<file path="config.mk">
export PLATFORM = asap7
export DESIGN_NAME = serial_adder
export DESIGN_NICKNAME = d
export VERILOG_FILES = /design/src/rtl/serial_adder.sv
export SDC_FILE = /design/constraint.sdc
export NUM_CORES = 1
export LEC_CHECK = 0
export BUFFER_PORTS_ARGS = -buffer_cell BUFx3_ASAP7_75t_R
export CORE_ASPECT_RATIO = 1.5
export CORE_UTILIZATION = 50
export CORNER = WC
export DETAILED_ROUTE_END_ITERATION = 16
export PLACE_DENSITY = 0.79
export SLEW_MARGIN = 15
export SYNTH_ARGS = -nofsm -noshare
export SYNTH_HDL_FRONTEND = slang
export SYNTH_SLANG_ARGS = --single-unit
</file>
<file path="constraint.sdc">
# times in ps, capacitances in fF
create_clock -name clk -period 330 [get_ports clk]
set_clock_uncertainty 15 [all_clocks]
set_input_delay 0 -clock clk [delete_from_list [all_inputs] [get_ports clk]]
set_output_delay 0 -clock clk [all_outputs]
set_load 3 [all_outputs]
</file>
<file path="src/rtl/serial_adder.sv">
// Purpose : bit-serial WIDTH-bit adder, {carry, sum} = a + b + cin, one bit per cycle LSB first.
// Latency : WIDTH cycles from accept edge to done; one operation per WIDTH+2 cycles with start held.
// Backpressure: start is honoured only while ready; start in BUSY/DONE is dropped, never queued.
//
// Ports:
//   clk, rst_n         clock (rising edge), asynchronous active-low reset
//   start, a, b, cin   operation request and operands, captured on acceptance
//   ready, busy, done  state decode: idle / processing bits / one-cycle result-valid pulse
//   sum, carry         registered result, held until the next done
module serial_adder #(
  parameter int WIDTH = 8
) (
  input  logic             clk,
  input  logic             rst_n,
  input  logic             start,
  input  logic [WIDTH-1:0] a,
  input  logic [WIDTH-1:0] b,
  input  logic             cin,
  output logic             ready,
  output logic             busy,
  output logic             done,
  output logic [WIDTH-1:0] sum,
  output logic             carry
);

  localparam int CW = $clog2(WIDTH + 1);
  localparam logic [CW-1:0] LAST = CW'(WIDTH - 1);

  typedef enum logic [1:0] {
    IDLE = 2'd0,
    BUSY = 2'd1,
    DONE = 2'd2
  } state_t;

  state_t           state;
  logic [WIDTH-1:0] a_sh;
  logic [WIDTH-1:0] b_sh;
  logic [WIDTH-1:0] s_sh;
  logic             c_q;
  logic [CW-1:0]    cnt;

  logic             fa_bit;
  logic             fa_c;
  logic [WIDTH-1:0] s_next;

  // One full-adder cell shared by every bit position.
  assign fa_bit = a_sh[0] ^ b_sh[0] ^ c_q;
  assign fa_c   = (a_sh[0] & b_sh[0]) | (a_sh[0] & c_q) | (b_sh[0] & c_q);
  // New bit enters at the MSB so that after WIDTH shifts bit 0 sits at the LSB.
  assign s_next = {fa_bit, s_sh[WIDTH-1:1]};

  assign ready = (state == IDLE);
  assign busy  = (state == BUSY);
  assign done  = (state == DONE);

  always_ff @(posedge clk or negedge rst_n) begin
    if (!rst_n) begin
      state <= IDLE;
      a_sh  <= '0;
      b_sh  <= '0;
      s_sh  <= '0;
      c_q   <= 1'b0;
      cnt   <= '0;
      sum   <= '0;
      carry <= 1'b0;
    end else begin
      case (state)
        IDLE: begin
          if (start) begin
            a_sh  <= a;
            b_sh  <= b;
            s_sh  <= '0;
            c_q   <= cin;
            cnt   <= '0;
            state <= BUSY;
          end
        end
        BUSY: begin
          a_sh <= a_sh >> 1;
          b_sh <= b_sh >> 1;
          s_sh <= s_next;
          c_q  <= fa_c;
          // sum/carry only change here, so they hold through the whole BUSY phase.
          if (cnt == LAST) begin
            sum   <= s_next;
            carry <= fa_c;
            state <= DONE;
          end else begin
            cnt <= cnt + CW'(1);
          end
        end
        DONE: begin
          state <= IDLE;
        end
        default: begin
          state <= IDLE;
        end
      endcase
    end
  end

endmodule

</file>
# --- Word level (Yosys, flattened, before mapping) ---
# Cells that the tools add are included.
classes:
  addsub: 1
  eq_ne: 6
  muxes: 14
  bitwise_logic: 7
  reduce_logical: 6
op_table:
  columns: ["cell", "count"]
  rows:
  - ["$pmux 8 s2", 3]
  - ["$mux 8", 3]
  - ["$mux 4", 2]
  - ["$pmux 4 s2", 1]
  - ["$reduce_and 2->1", 3]
  - ["$add 4x1->4 const B", 1]
  - ["$eq 4x3->1 const B", 1]
  - ["$mux 2", 2]
  - ["$ne 2x2->1 const B", 2]
  - ["$pmux 2 s2", 1]
  - ["$and 1x1->1", 3]
  - ["$reduce_and 3->1", 1]
  - ["$eq 2x1->1 const B", 1]
  - ["$eq 2x2->1 const B", 1]
  - ["$logic_not 2->1", 1]
  - ["$ne 2x1->1 const B", 1]
  - ["$or 1x1->1", 2]
  - ["$pmux 1 s2", 1]
  - ["$reduce_bool 2->1", 1]
  - ["$xor 1x1->1", 2]
  - ["$mux 1", 1]
word_totals:
  reg_bits: 40
  inputBits: 20
  out_inout_bits: 12
  elab_cells: 42

# --- Logic depth before layout (Yosys ltp) ---
depth:
  ltp_word: 4
  depth_mapped: 6
  mapped_depth_nobuf: 5

# --- Least setup slack after synthesis ---
# Ideal clock, no wire load.
synth_path:
  path_type: "register to register"
  from: "register cnt[0]"
  to: "register sum[6]"
  setup_ps: 34.4
  arrival_ps: 314.1
  required_time_ps: 280.6
  path_slack_ps: -33.5
  stages_incl_launch_ff: 5
  path_buffers: 1
  period_less_slack_ps: 363.5
  path_cell_list: "DFFASRHQNx1 NOR2x1 AND5x1 BUFx2 OA21x2"
synth_between:
  elab_chain_len: 2
synth_lines:
  columns: ["element", "line", "source"]
  rows:
  - ["start: declaration", "40", "logic [CW-1:0] cnt;"]
  - ["start signal: assignment", "89", "cnt <= cnt + CW'(1);"]
  - ["$eq 4x3->1", "84", "if (cnt == LAST) begin"]
  - ["$reduce_and 2->1 (no line)", null, null]
  - ["end signal: assignment", "85", "sum <= s_next;"]
  - ["end: declaration", "22", "output logic [WIDTH-1:0] sum,"]
# Every way passes these cells.
# A chain may end at the register's enable or synchronous reset.

# --- Final worst setup path ---
layout_path:
  from: "register state[0]"
  to: "register carry"
layout_between:
  elab_chain_len: 2
layout_lines:
  columns: ["element", "line", "source"]
  rows:
  - ["start: declaration", "35", "state_t state;"]
  - ["start signal: assignment", "58", "state <= IDLE;"]
  - ["start signal: assignment", "75", "state <= BUSY;"]
  - ["start signal: assignment", "87", "state <= DONE;"]
  - ["$eq 2x1->1", "67", "case (state)"]
  - ["$reduce_and 2->1 (no line)", null, null]
  - ["end signal: assignment", "65", "carry <= 1'b0;"]
  - ["end signal: assignment", "86", "carry <= fa_c;"]
  - ["end: declaration", "23", "output logic carry"]
# Every way passes these cells.

==> out/metrics.cfg <==
[finish]
drive_gt1_frac = 0.455
syn2layout_area_growth_pct = 43.5
stdcell_area_um2 = 40.1
layout.cells.most_common = BUFx2
instances_no_fill = 387
diodes = 0
fillers = 246
layout_common_cells = BUFx2, DFFASRHQNx1, TIEHIx1
final_nets = 342

[floorplanning]
initial_utilization = 0.519
dieArea_um2 = 90.4
rows = 33
dieHeight_um = 11.2
coreArea_um2 = 53.9
die_w_um = 8.10
ios = 32

[logic_synthesis]
avgSynthCellArea_um2 = 0.152
synthCells = 184
netlist_area_um2 = 28.0
synth.distinct_cells = 24
ys_seq_area_frac = 0.529
yosys_warnings = 1
ys_ff_latch = 39

[placed_design]
dpl.hpwl_um = 340
dpl-instance-area_um2 = 35.3
portBuffers = 31
place_inst = 332
gp_congestion = 0.514

[global_route]
grt_max_degree = 40
overflow = 0
use_m2 = 0.156
first_global_vias = 2172
m4_usage = 0.0250
grt.total_usage = 0.0793
grt_pass1_wl_um = 931
m3_usage = 0.178
grt_busiest_layer = M3

[detailed_routing]
drt-total-wl_um = 542
viasPerCell = 5.65
drt_iter0_drc = 19
vias = 2188
ant_nets = 0
wl_per_cell_um = 1.40
drc = 0
dr.pass1.iters = 3

[clocking]
cts_max_level = 2
cts_tree = done
worst_setup_hold_path_clk_slew_ps = 52
cts_sinks = 39
cts-root-buf = BUFx2
cts_buffers = 5
clk_latency_ps = 78
clk_path_buf_depth = 2

[power]
powerDensity_nw_per_um2 = 16200
leakagePower_nw = 389
power.total_mw = 0.650
vdd_ir_drop_max_mv = 3.71

[sta]
worst_pin_slew_ps = 101
fmax_mhz = 2870
setup_viol = 33
rsz0062_at_grt = yes
min_period_over_period = 1.05
slew_headroom = 0.683
finalMaxSlewViolations = 0
fin_hold_ws_ps = 5.24
min_period_ps = 348
hold_viol = 0
worst_slack_ps = -17.8

[run_status]
violations = setup timing
status = finished, violations left

[setup_path]
ff2ff_path_depth = 4
critPathMaxStageDelay_ps = 109
rrSetupSlack_ps = -18
worstPathMaxFanout = 9
start_kind = flip-flop
cp_slowest_cell = DFFASRHQNx1
worstPathCellList = INVx2 -> AND5x1 -> BUFx6f -> OA21x2
worst_ep_required_time_ps = 366
crit_type = flip-flop to flip-flop
end_kind = flip-flop
critPathArrivalTime_ps = 384

[worst_hold_path]
min_path_type = input port to flip-flop
hold_path_depth = 6

[flow_run]
cap_violations = 0

area by class of cell:
type	count	area (um2)	share of cell area
multi-input cells	101	10.6	0.265
inverters	34	1.60	0.0400
well taps	66	1.92	0.0480
repair buffers	101	8.72	0.217
clock buffers	7	0.744	0.0185
flip-flops and latches	39	14.8	0.369
tie cells	39	1.71	0.0425
sequential cells by signal, summed over array words and instances, names as in the netlist:
signal and flops:
state 2, sum 8, cnt 4, carry 1
b_sh 8, s_sh 7, a_sh 8, c_q 1
cell usage after synthesis:
library cell / number / share of area
AND2x2: 4 / 0.013
AND3x1: 2 / 0.0063
BUFx3: 2 / 0.0063
OR3x1: 17 / 0.053
BUFx2: 6 / 0.016
AOI21x1: 16 / 0.067
FAx1: 1 / 0.0073
NAND2x2: 1 / 0.0052
DFFASRHQNx1: 39 / 0.53
OAI22x1: 7 / 0.037
OA211x2: 15 / 0.063
AND5x1: 1 / 0.0042
OAI21x1: 2 / 0.0083
TIEHIx1: 1 / 0.0016
NOR2x1: 4 / 0.013
INVx6: 1 / 0.0042
AO21x1: 7 / 0.022
BUFx12f: 1 / 0.0094
OR2x2: 1 / 0.0031
INVx2: 2 / 0.0042
BUFx6f: 1 / 0.0052
INVx1: 31 / 0.049
OA21x2: 13 / 0.047
NAND2x1: 9 / 0.028
layer usage:
layer | vias to the layer above | wire length, um
M7 | - | 0
M6 | 0 | 0
M5 | 0 | 18
M4 | 17 | 51
M3 | 133 | 297
M2 | 1194 | 176
M1 | 844 | -
path summary, 6_finish.rpt:
check                          from  endpoint
max                        state[0]     carry
min                            b[3]   b_sh[3]
max reg2reg                state[0]     carry
min reg2reg                 a_sh[2]   a_sh[2]
max in group asynchronous     rst_n    sum[4]
min in group asynchronous     rst_n   b_sh[1]
cell families after synthesis:
family	synth area share
compound gates	0.244
buf+inv	0.0934
simple gates	0.125
flops	0.529
fa+ha+maj	0.00730
other cells	0.00156
worst max-delay path, delay by kind of cell, from the launching register on:
kind / cells / cell delay, ps
simple gates: 1 / 88
compound gates: 1 / 33
buf+inv: 2 / 75
flops: 1 / 109
repair_timing:
item                                   CTS  global route
cloned                                   2             0
hold buffers                            40             1
endpoints found under the hold margin   58             1
setup buffers                            6             0
setup endpoints to repair               37            39
pin swaps                                2             0
per-stage QoR:
step	util	worst slack, ps	setup TNS (ps)
6_report	0.744	-17.8	-420
5_1_grt	0.744	-30.2	-718
4_1_cts	0.743	-14.8	-315
3_5_place_dp	0.655	-11.1	-217
3_3_place_gp	0.655	-8.63	-154
2_1_floorplan	-	-32.6	-302
power by group:
| group | internal (mW) | total (mW) | switching [mW] |
|---|---|---|---|
| Clock | 0.0300 | 0.0633 | 0.0333 |
| Sequential | 0.185 | 0.220 | 0.0354 |
| Combinational | 0.198 | 0.367 | 0.168 |
| Total | 0.413 | 0.650 | 0.237 |
(Power assumes the default switching activity.)
